<file path="src/rtl/gba_bus_fabric.sv">
// gba_bus_fabric
// ---------------------------------------------------------------------------
// Bus fabric between the GBA cartridge-bus front end and N byte-wide
// peripherals. It decodes each request against a per-slave base/mask window,
// with the lowest index winning on overlap. It then issues a one-cycle strobe
// to the hit slave and waits for that slave's ready. The result is reported
// as a registered miso/done pair. Unmapped accesses complete with
// DEFAULT_DATA and an err pulse. Unmapped accesses, timeouts and dropped
// requests are all counted in a saturating err_cnt.
//
// Optional feature macro: GBA_BUS_FABRIC_TIMEOUT_EN
//   defined   : an access whose slave does not raise ready within TIMEOUT
//               cycles completes with DEFAULT_DATA and an err pulse.
//   undefined : the fabric waits indefinitely for ready.
//
// Ports
//   clk, rst   system clock, synchronous active-high reset
//   addr       request address from the GBA front end
//   mosi       write data
//   write      one-cycle write request pulse (wins over a simultaneous read)
//   read       one-cycle read request pulse
//   miso       registered read data back to the GBA side
//   done       one-cycle completion pulse
//   busy       high while a transaction is outstanding
//   err        one-cycle pulse on unmapped access or timeout
//   err_cnt    saturating count of errors and dropped (overrun) requests
//   s_addr     latched address, shared by all slaves
//   s_mosi     latched write data, shared by all slaves
//   s_write    one-hot write strobe
//   s_read     one-hot read strobe
//   s_miso     flattened slave read data, slice i = slave i
//   s_ready    per-slave completion
// ---------------------------------------------------------------------------
module gba_bus_fabric #(
  parameter int unsigned                  N_SLAVES     = 2,
  parameter int unsigned                  ADDR_W       = 16,
  parameter int unsigned                  DATA_W       = 8,
  parameter logic [N_SLAVES*ADDR_W-1:0]   SLAVE_BASE   = {16'h0000, 16'h0000},
  parameter logic [N_SLAVES*ADDR_W-1:0]   SLAVE_MASK   = {16'h0000, 16'hFFFE},
  parameter int unsigned                  TIMEOUT      = 16,
  parameter logic [DATA_W-1:0]            DEFAULT_DATA = 8'hFF
) (
  input  logic                        clk,
  input  logic                        rst,
  input  logic [ADDR_W-1:0]           addr,
  input  logic [DATA_W-1:0]           mosi,
  input  logic                        write,
  input  logic                        read,
  output logic [DATA_W-1:0]           miso,
  output logic                        done,
  output logic                        busy,
  output logic                        err,
  output logic [7:0]                  err_cnt,
  output logic [ADDR_W-1:0]           s_addr,
  output logic [DATA_W-1:0]           s_mosi,
  output logic [N_SLAVES-1:0]         s_write,
  output logic [N_SLAVES-1:0]         s_read,
  input  logic [N_SLAVES*DATA_W-1:0]  s_miso,
  input  logic [N_SLAVES-1:0]         s_ready
);

  localparam int unsigned SEL_W = (N_SLAVES > 1) ? $clog2(N_SLAVES) : 1;

  // Reject unusable configurations at elaboration time.
  if (N_SLAVES < 1 || N_SLAVES > 8 || TIMEOUT < 1) begin : g_param_check
    $error("gba_bus_fabric: N_SLAVES must be 1..8 and TIMEOUT at least 1");
  end

  typedef enum logic [1:0] {
    IDLE,
    ACCESS,
    RESP
  } state_t;

  state_t              r_state;
  logic [DATA_W-1:0]   r_miso;
  logic                r_done;
  logic                r_err;
  logic [7:0]          r_err_cnt;
  logic [ADDR_W-1:0]   r_addr;
  logic [DATA_W-1:0]   r_mosi;
  logic [N_SLAVES-1:0] r_s_write;
  logic [N_SLAVES-1:0] r_s_read;
  logic [SEL_W-1:0]    r_sel;
  logic                r_is_wr;

`ifdef GBA_BUS_FABRIC_TIMEOUT_EN
  localparam int unsigned TCNT_W = $clog2(TIMEOUT + 1);
  logic [TCNT_W-1:0]   r_tcnt;
`endif

  logic                w_hit;
  logic [SEL_W-1:0]    w_sel;
  logic [N_SLAVES-1:0] w_onehot;
  logic                w_req;
  logic                w_idle;
  logic                w_sel_ready;
  logic [DATA_W-1:0]   w_sel_data;
  logic                w_timeout;
  logic                w_err_ev;
  logic                w_ovr_ev;
  logic [8:0]          w_cnt_sum;
  logic [7:0]          w_cnt_next;

  // Address decode: scan upward and keep the first hit so the lowest index
  // wins when windows overlap.
  always_comb begin
    w_hit = 1'b0;
    w_sel = '0;
    for (int unsigned i = 0; i < N_SLAVES; i++) begin
      if (!w_hit &&
          ((addr & SLAVE_MASK[i*ADDR_W +: ADDR_W]) == SLAVE_BASE[i*ADDR_W +: ADDR_W])) begin
        w_hit = 1'b1;
        w_sel = SEL_W'(i);
      end
    end
  end

  assign w_onehot    = N_SLAVES'(1) << w_sel;
  assign w_req       = read | write;
  assign w_idle      = (r_state == IDLE);
  assign w_sel_ready = s_ready[r_sel];
  assign w_sel_data  = s_miso[r_sel*DATA_W +: DATA_W];

`ifdef GBA_BUS_FABRIC_TIMEOUT_EN
  // Ready on the last allowed cycle still wins over the timeout.
  assign w_timeout = (r_state == ACCESS) && !w_sel_ready &&
                     (r_tcnt == TCNT_W'(TIMEOUT - 1));
`else
  assign w_timeout = 1'b0;
`endif

  // Error and overrun can coincide (e.g. an unmapped write with a read also
  // asserted, or a timeout while a request is dropped). Both are added in the
  // same cycle before saturating.
  assign w_err_ev   = (w_idle && w_req && !w_hit) || w_timeout;
  assign w_ovr_ev   = w_req && (!w_idle || (read && write));
  assign w_cnt_sum  = {1'b0, r_err_cnt} + 9'(w_err_ev) + 9'(w_ovr_ev);
  assign w_cnt_next = w_cnt_sum[8] ? 8'hFF : w_cnt_sum[7:0];

  always_ff @(posedge clk) begin
    if (rst) begin
      r_state   <= IDLE;
      r_miso    <= '0;
      r_done    <= 1'b0;
      r_err     <= 1'b0;
      r_err_cnt <= '0;
      r_addr    <= '0;
      r_mosi    <= '0;
      r_s_write <= '0;
      r_s_read  <= '0;
      r_sel     <= '0;
      r_is_wr   <= 1'b0;
`ifdef GBA_BUS_FABRIC_TIMEOUT_EN
      r_tcnt    <= '0;
`endif
    end else begin
      r_s_write <= '0;
      r_s_read  <= '0;
      r_err     <= w_err_ev;
      r_err_cnt <= w_cnt_next;

      case (r_state)
        IDLE: begin
          r_done <= 1'b0;
          if (w_req) begin
            r_addr  <= addr;
            r_mosi  <= mosi;
            r_is_wr <= write;
            r_sel   <= w_sel;
            if (w_hit) begin
              r_state <= ACCESS;
              if (write) r_s_write <= w_onehot;
              else       r_s_read  <= w_onehot;
`ifdef GBA_BUS_FABRIC_TIMEOUT_EN
              r_tcnt  <= '0;
`endif
            end else begin
              r_state <= RESP;
              if (!write) r_miso <= DEFAULT_DATA;
            end
          end
        end

        ACCESS: begin
          if (w_sel_ready) begin
            if (!r_is_wr) r_miso <= w_sel_data;
            r_done  <= 1'b1;
            r_state <= RESP;
          end else if (w_timeout) begin
            if (!r_is_wr) r_miso <= DEFAULT_DATA;
            r_done  <= 1'b1;
            r_state <= RESP;
          end
`ifdef GBA_BUS_FABRIC_TIMEOUT_EN
          else begin
            r_tcnt <= r_tcnt + 1'b1;
          end
`endif
        end

        RESP: begin
          // An unmapped access enters RESP straight from IDLE with done low.
          // It spends one extra cycle here so that done lands in the same
          // cycle as on the fastest mapped access.
          if (r_done) begin
            r_done  <= 1'b0;
            r_state <= IDLE;
          end else begin
            r_done  <= 1'b1;
          end
        end

        default: begin
          r_done  <= 1'b0;
          r_state <= IDLE;
        end
      endcase
    end
  end

  assign miso    = r_miso;
  assign done    = r_done;
  assign busy    = (r_state != IDLE);
  assign err     = r_err;
  assign err_cnt = r_err_cnt;
  assign s_addr  = r_addr;
  assign s_mosi  = r_mosi;
  assign s_write = r_s_write;
  assign s_read  = r_s_read;

endmodule

</file>
<file path="config.mk">
export PLATFORM = ihp-sg13g2
export DESIGN_NAME = gba_bus_fabric
export DESIGN_NICKNAME = d
export VERILOG_FILES = /design/src/rtl/gba_bus_fabric.sv
export SDC_FILE = /design/constraint.sdc
export NUM_CORES = 1
export LEC_CHECK = 0
export BUFFER_PORTS_ARGS = -buffer_cell sg13g2_buf_2
export CAP_MARGIN = 5
export CORE_MARGIN = 20
export CORE_UTILIZATION = 55
export DETAILED_ROUTE_END_ITERATION = 12
export GPL_TIMING_DRIVEN = 0
export PLACE_DENSITY = 0.95
export REMOVE_ABC_BUFFERS = 1
export SYNTH_ARGS = -nofsm -noshare
export SYNTH_HDL_FRONTEND = slang
export SYNTH_SLANG_ARGS = --single-unit
</file>
<file path="constraint.sdc">
create_clock -name clk -period 1.3 [get_ports clk]
set_input_delay 0.195 -clock clk [delete_from_list [all_inputs] [get_ports clk]]
set_output_delay 0.195 -clock clk [all_outputs]
set_load 0.02 [all_outputs]
</file>
==> impl_metrics.ini, run 1 <==
[die]
die-area_um2 = 17270
n_tap_cell = 0
die_w_um = 131.4
start_util_pct = 57.96
coreArea_um2 = 7929
die_y_um = 131.4
io_pins = 93
rows = 23

[global_route]
grt_first_pass_wirelength_um = 14640
grt_overflow = 0
grt_use_total_pct = 7.600
antenna_found_initial = 0
grt_max_degree = 9
grt_pass1_vias = 2228

[critical_path]
r2r_start = r_state[1]
crit_arrival_ns = 1.32
cp.required_ns = 1.39
max_stage_delay_ns = 0.21
critical_path.top_delay_family = simple AND/OR/NAND/NOR gates
crit_slowest_cell = dfrbpq_1
worstSetupPathType = reg2reg
cp-end-kind = flop
crit_path_max_fanout = 8
start_kind = flop
crit_path_cell_trace = nor2_2, nor2b_2, buf_1, buf_2, nand2_1, a21oi_1
cp_num_cells = 6
cp-startpoint = r_state[1]
reg2reg_slack_ns = 0.07
critPathBufInv = 2
worst_r2r_path_depth = 6

[detailed_routing]
drtIter0Drc = 82
wl_per_cell_um = 23.47
wl_um = 9459
via_per_inst = 5.045
ant_nets = 0
dr.pass1.iters = 4
route.detailed.drc = 0
num_vias = 2033

[sta]
hold_viol = 0
setup_violations = 0
finalCritPeriodShare_pct = 94.26
slew_headroom_pct = 87.08
skew_ns = 0.002874
rsz0062_at_grt = false
fin_crit_ns = 1.225
fmax_ghz = 0.8161
slew_viol_final = 0
setup_ws_ns = 0.07462
tightest_slew_ns = 0.3238
drv_fanout = 0

[power_and_ir_drop]
ir_worst_vdd_mv = 4.570
p_total_mw = 3.376
p_per_area_nw_per_um2 = 582.2
leakage_nw = 165.4

[job]
cap_violations = 0

[logic_synthesis]
synth_top_cell_by_area = dfrbpq_1
ys_top_cells_by_area = dfrbpq_1, a21oi_2, nand2_1, nand2_2, mux2_2
yosys.cell_types.count = 34
synth.cell_area_um2 = 4596
syn_avg_cell_area_um2 = 18.76
yosysMostFrequentCell = dfrbpq_1
netlist_instances = 245
synth_top_area_share_pct = 52.23
ys_warn_count = 1
seq_area_frac_synth_pct = 52.23
yosys-top-cells-count = dfrbpq_1, nand2_1, a21oi_2, nand2_2
yosys_most_used_dff = dfrbpq_1
synth-seq-cells = 49

[hold_path]
min_from = mosi[7]
min_path_cells = 3
hp-class = in2reg

[clock_tree]
cts-htree-levels = 3
cts.reportedPaths.clkPinSlew_ns = 0.05
root_buffer = buf_4
clock_path_buffers = 2
insertion_delay_ns = 0.22
cts_tree = done
cts_inserted_buffers = 9
postCtsSetupRepairBufs = 0
clock_sinks = 49
cts_hold_buf = 0

[cells_and_area]
final_area_um2 = 5799
diodes = 0
areaGrowthSynthToFinish_pct = 26.17
nFillCells = 374
finish.utilization_pct = 73.13
drive_above_1_share_pct = 42.93
nNetsFinal = 444
final_cell_count_no_fill = 403

[placed_design]
port_buffers = 91
dp.cells = 387
place.gp.congestion = 0.5663
pre_cts_slack_ns = 0.007989
placed_area_um2 = 5626
hpwl_um = 7931

[status]
outcome = finished, final reports clean
==> kinds of logic after synthesis <==
group	after synthesis	synth area share, %
other	2	0.3158
multiplexers	9	3.908
AO/OA/AOI/OAI	42	11.13
buffers and inverters	24	7.027
AND/OR/NAND/NOR	119	25.39
flip-flops	49	52.23
==> cell usage in the layout, fill, tap and decap left out, types with 2 or more instances in the layout <==
cell      Yosys  layout
buf_2         2      93
dfrbpq_1     49      49
tiehi         1      49
nand2_1      34      34
a21oi_2      20      20
nand2_2      19      19
inv_1         9      16
buf_1         6      16
a21oi_1      13      13
nor2_1       13      13
nor2_2       10      10
nor3_2        9       9
mux2_2        9       9
buf_4         2       9
nand4_1       5       5
nor3_1        4       4
and2_1        4       4
o21ai_1       4       4
nand3_1       4       4
and3_1        3       3
a221oi_1      3       3
nor2b_1       3       3
nor4_1        3       3
and3_2        2       2
nor2b_2       2       2
==> worst reg2reg max path, delay by kind of cell (launching register included) <==
family / cells / stage delay [ns]
and+or+nand+nor: 3 / 0.41
buffers and inverters: 2 / 0.40
DFF: 1 / 0.21
AOI/OAI and AO/OA: 1 / 0.08
==> per-layer routing <==
metal   vias up  wire length, um  track usage [%]
Metal1     1123                -                -
Metal2      874             5313            19.88
Metal3       36             3993            11.57
Metal4        0              152                0
Metal5        -                0                0
==> timing repair <==
action | 4_1_cts | 5_1_grt
gates resized for setup | 1 | 1
endpoints found under the hold margin | 0 | 0
pin swaps | 0 | 0
endpoints found under the setup margin | 1 | 8
gates cloned | 0 | 0
==> stage by stage <==
stage	setup TNS [ns]	hold slack, ns
2_1_floorplan	0	0.2449
3_3_place_gp	-1.929	0.2850
3_5_place_dp	0	0.2920
4_1_cts	0	0.1259
5_1_grt	0	0.1173
6_report	0	0.1361
==> worst paths after layout <==
path                             endpoint
worst min register to register  s_mosi[4]
worst max register to register  s_mosi[1]
worst min-delay path            s_mosi[7]
worst max-delay path            s_mosi[1]
==> state kept, by name, summed over array words and instances (netlist names) <==
signal and flops:
r_is_wr 1, r_sel 1, s_addr 16, s_mosi 8
done 1, s_read 2, miso 8, r_state 2
s_write 2, err_cnt 8
==> layout make-up <==
class,count,area (um^2),share of cell area (%)
clock buffers,9,130.6,2.253
repair buffers,109,959.8,16.55
clock inverters,7,38.10,0.6571
multi-input cells,170,1858,32.04
flip-flops and latches,49,2400,41.40
tie cells,50,362.9,6.258
inverters,9,48.99,0.8448
==> power by group <==
group	switching (mW)	internal (mW)
Sequential	0.0460	2.18
Clock	0.330	0.271
Combinational	0.325	0.224
Total	0.702	2.67
No activity file was read; power rests on OpenSTA's default activity.
==> run 2: changes to the inputs <==
--- a/config.mk
+++ b/config.mk
@@ -8,7 +8,8 @@
 export BUFFER_PORTS_ARGS = -buffer_cell sg13g2_buf_2
 export CAP_MARGIN = 5
 export CORE_MARGIN = 20
-export CORE_UTILIZATION = 55
+export CORE_UTILIZATION = 57
+export CTS_BUF_LIST = sg13g2_buf_8
 export DETAILED_ROUTE_END_ITERATION = 12
 export GPL_TIMING_DRIVEN = 0
 export PLACE_DENSITY = 0.95
==> impl_metrics.ini, run 2 (synthesis gave the netlist of run 1 again) <==
[status]
outcome = finished, final reports clean

[global_route]
grt_pass1_vias = 2179
antenna_found_initial = 0
grt_overflow = 0
grt_first_pass_wirelength_um = 13820
grt_max_degree = 9
grt_use_total_pct = 7.364

[sta]
tightest_slew_ns = 0.3155
tns_ns = 0
rsz0062_at_grt = false
setup_violations = 0
fmax_ghz = 0.8190
fin_crit_ns = 1.221
skew_ns = 0.002440
setup_ws_ns = 0.07893
slew_viol_final = 0
slew_headroom_pct = 87.42
drv_fanout = 0
hold_viol = 0
finalCritPeriodShare_pct = 93.93
hold_slack_ns = 0.1860

[hold_path]
min_from = mosi[5]
hold-path-endpoint = s_mosi[5]
min_path_cells = 3
hp-class = in2reg

[critical_path]
start_kind = flop
cp-end-kind = flop
crit_path_max_fanout = 8
worst_r2r_path_depth = 6
crit_arrival_ns = 1.27
reg2reg_slack_ns = 0.08
rr_endpoint = s_addr[8]
cp.required_ns = 1.35
r2r_start = r_state[1]
worstSetupPathType = reg2reg

[cells_and_area]
areaGrowthSynthToFinish_pct = 27.75
drive_above_1_share_pct = 42.79
nNetsFinal = 443
final_area_um2 = 5871
finish.utilization_pct = 75.64
final_cell_count_no_fill = 402
diodes = 0
largest_register_ffs = 16
layout_commonest_cell = buf_2
layout_common_cells = buf_2, dfrbpq_1, tiehi, nand2_1, a21oi_2

[power_and_ir_drop]
p_int_mw = 2.936
pwr-share-comb_pct = 14.6
p_total_mw = 3.682
leakage_nw = 158.1
p_sw_share_pct = 20.26
clockPowerShare_pct = 24.7
p_seq_share_pct = 60.7
power.switching_mw = 0.7459
ir_worst_vdd_mv = 6.701
p_per_area_nw_per_um2 = 627.1

[placed_design]
hpwl_um = 7270
pre_cts_slack_ns = 0.003597
placed_area_um2 = 5619
place.gp.congestion = 0.5825
port_buffers = 91
dp.cells = 386

[clock_tree]
insertion_delay_ns = 0.17
cts.reportedPaths.clkPinSlew_ns = 0.03
cts_inserted_buffers = 9
cts_tree = done
root_buffer = buf_8
clock_path_buffers = 2
cts-htree-levels = 3
cts_hold_buf = 0
clock_sinks = 49

[die]
die_w_um = 129.8
coreArea_um2 = 7762
start_util_pct = 59.21
rows = 23
die_y_um = 129.8
die-area_um2 = 16850
io_pins = 93
n_tap_cell = 0

[detailed_routing]
dr.pass1.iters = 4
wl_um = 8964
wl_per_cell_um = 22.30
via_per_inst = 5.097
ant_nets = 0
drtIter0Drc = 106
route.detailed.drc = 0
num_vias = 2049

[job]
cap_violations = 0
run 2: worst max-delay path by stage:
stage                     from   endpoint  slack, ns
floorplan           r_state[1]  s_mosi[0]       0.15
global placement    r_state[1]  s_mosi[2]      -0.09
detailed placement  r_state[1]  s_addr[8]      0.004
CTS                 r_state[1]  s_addr[8]       0.06
global route        r_state[0]  s_addr[7]       0.01
finish              r_state[1]  s_addr[8]       0.08
run 2: timing repair:
action	in CTS	in global routing
resized for setup	1	0
setup buffers	0	0
endpoints found under the setup margin	4	0
run 2: area by class of cell:
cell class                      count  area [um^2]
Sequential cell                    49         2400
Timing Repair Buffer              108        950.7
Clock buffer                        9        212.3
Fill cell                         331         1891
Multi-Input combinational cell    170         1858
Inverter                            9        48.99
Tie cell                           50        362.9
Clock inverter                      7        38.10
run 2: critical path, stage by stage, from the launching register on:
cell and delay, ns:
dfrbpq_1 0.20, nor2_2 0.15, nor2b_2 0.16, buf_1 0.23
buf_2 0.22, nand2_2 0.08, a21oi_2 0.06
run 2: power by group through the flow:
stage / Combinational (mW) / Clock [mW] / Sequential, mW
6_report: 0.539 / 0.908 / 2.23
5_1_grt: 0.590 / 0.979 / 2.24
2_1_floorplan: 0.252 / 0 / 2.31
4_1_cts: 0.543 / 0.930 / 2.24
3_3_place_gp: 0.507 / 0 / 2.25
3_5_place_dp: 0.539 / 0 / 2.25
run 2: layer usage:
metal	track usage, %	vias up	wire, um
Metal1	-	1127	-
Metal2	18.41	897	4820
Metal3	11.88	25	4087
Metal4	0	0	57
Metal5	0	-	0
==> run 3: changes to the inputs <==
--- a/config.mk
+++ b/config.mk
@@ -8,10 +8,9 @@
 export BUFFER_PORTS_ARGS = -buffer_cell sg13g2_buf_2
 export CAP_MARGIN = 5
 export CORE_MARGIN = 20
-export CORE_UTILIZATION = 57
+export CORE_UTILIZATION = 53
 export CTS_BUF_LIST = sg13g2_buf_8
 export DETAILED_ROUTE_END_ITERATION = 12
-export GPL_TIMING_DRIVEN = 0
 export PLACE_DENSITY = 0.95
 export REMOVE_ABC_BUFFERS = 1
 export SYNTH_ARGS = -nofsm -noshare
==> constraint.sdc (replaced) <==
create_clock -name clk -period 1.19 [get_ports clk]
set_input_delay 0.1785 -clock clk [delete_from_list [all_inputs] [get_ports clk]]
set_output_delay 0.1785 -clock clk [all_outputs]
set_load 0.02 [all_outputs]
==> impl_metrics.ini, run 3 (synthesis gave the netlist of run 1 again) <==
[cells_and_area]
final_area_um2 = 5911
seqCellArea_um2 = 2400
drive_above_1_share_pct = 42.75
finish.utilization_pct = 73.39
final_cell_count_no_fill = 407
areaGrowthSynthToFinish_pct = 28.62
nFillCells = 377
diodes = 0
nNetsFinal = 448
layout_common_cells = buf_2, dfrbpq_1, tiehi, nand2_1, a21oi_2
multi_input_comb_area_um2 = 1858
largest_register_ffs = 16
layout_commonest_cell = buf_2

[detailed_routing]
via_per_inst = 4.963
wl_per_cell_um = 23.20
dr.pass1.iters = 7
ant_nets = 0
drtIter0Drc = 98
wl_um = 9444
num_vias = 2020
route.detailed.drc = 0

[critical_path]
critPathBufInv = 2
crit_slowest_cell = dfrbpq_1
crit_path_cell_trace = nor2_2, buf_1, a21oi_2, buf_1, nand3_1, a221oi_1
rr_endpoint = err_cnt[6]
cp-end-kind = flop
crit_path_max_fanout = 6
worstSetupPathType = reg2reg
cp-startpoint = r_state[1]
reg2reg_slack_ns = 0.15
path_common_cell = buf_1
crit_arrival_ns = 1.08
r2r_start = r_state[1]
cp_num_cells = 6
critical_path.top_delay_family = compound AO/OA/AOI/OAI gates
worst_r2r_path_depth = 6
cp.required_ns = 1.22
start_kind = flop
max_stage_delay_ns = 0.21

[global_route]
grt_pass1_vias = 2154
grt_use_total_pct = 7.480
grt_max_degree = 9
grt_overflow = 0
grt_first_pass_wirelength_um = 14460
antenna_found_initial = 0

[clock_tree]
cts-htree-levels = 3
cts_inserted_buffers = 9
root_buffer = buf_8
cts_hold_buf = 0
cts_tree = done
clock_path_buffers = 2
cts.reportedPaths.clkPinSlew_ns = 0.03
clock_sinks = 49
postCtsSetupRepairBufs = 0
ctsResizeCount = 0
insertion_delay_ns = 0.17

[die]
io_pins = 93
die_w_um = 133.1
rows = 23
coreArea_um2 = 8054
die_y_um = 133.1
n_tap_cell = 0
start_util_pct = 57.06
die-area_um2 = 17720

[placed_design]
hpwl_um = 7838
dp.cells = 391
placed_area_um2 = 5661
port_buffers = 91
pre_cts_slack_ns = 0.1190
place.gp.congestion = 0.5605

[sta]
rsz0062_at_grt = false
hold_slack_ns = 0.1746
slew_viol_final = 0
tightest_slew_ns = 0.3402
finalCritPeriodShare_pct = 87.74
drv_fanout = 0
setup_violations = 0
setup_ws_ns = 0.1459
hold_viol = 0
fmax_ghz = 0.9577
skew_ns = 0.001735
tns_ns = 0
slew_headroom_pct = 86.43
fin_crit_ns = 1.044

[status]
outcome = finished, final reports clean

[power_and_ir_drop]
p_per_area_nw_per_um2 = 681.8
p_total_mw = 4.030
leakage_nw = 169.5
ir_worst_vdd_mv = 11.59

[hold_path]
min_from = mosi[7]
hold-path-endpoint = s_mosi[7]
hp-class = in2reg
min_path_cells = 3

[job]
cap_violations = 0
[run 3: layer usage]
metal   wire [um]  GRT usage [%]
Metal4         65              0
Metal3       4181          11.45
Metal2       5197          19.47
Metal5          0              0
[run 3: worst min-delay path: stages]
cell and delay (ns):
buf_2 0.06, nand2_2 0.03, a21oi_2 0.04
[run 3: cell type report]
| cell class | instances | area share [%] |
|---|---|---|
| Clock buffer | 9 | 3.591 |
| Clock inverter | 7 | 0.6446 |
| Tie cell | 50 | 6.139 |
| Timing Repair Buffer | 113 | 16.76 |
| Multi-Input combinational cell | 170 | 31.43 |
| Inverter | 9 | 0.8287 |
| Sequential cell | 49 | 40.61 |
[run 3: power by group]
group,total (mW),switching (mW),internal [mW]
clock,0.987,0.413,0.574
combinational,0.601,0.353,0.249
sequential,2.44,0.0512,2.39
total,4.03,0.817,3.21
[run 3: worst max-delay path by stage]
stage | to | slack [ns]
after global placement | s_addr[11] | 0.17
after global routing | miso[3] | 0.06
final | err_cnt[6] | 0.15
after CTS | err_cnt[6] | 0.14
after detailed placement | s_addr[10] | 0.12
after floorplan | s_mosi[0] | 0.04
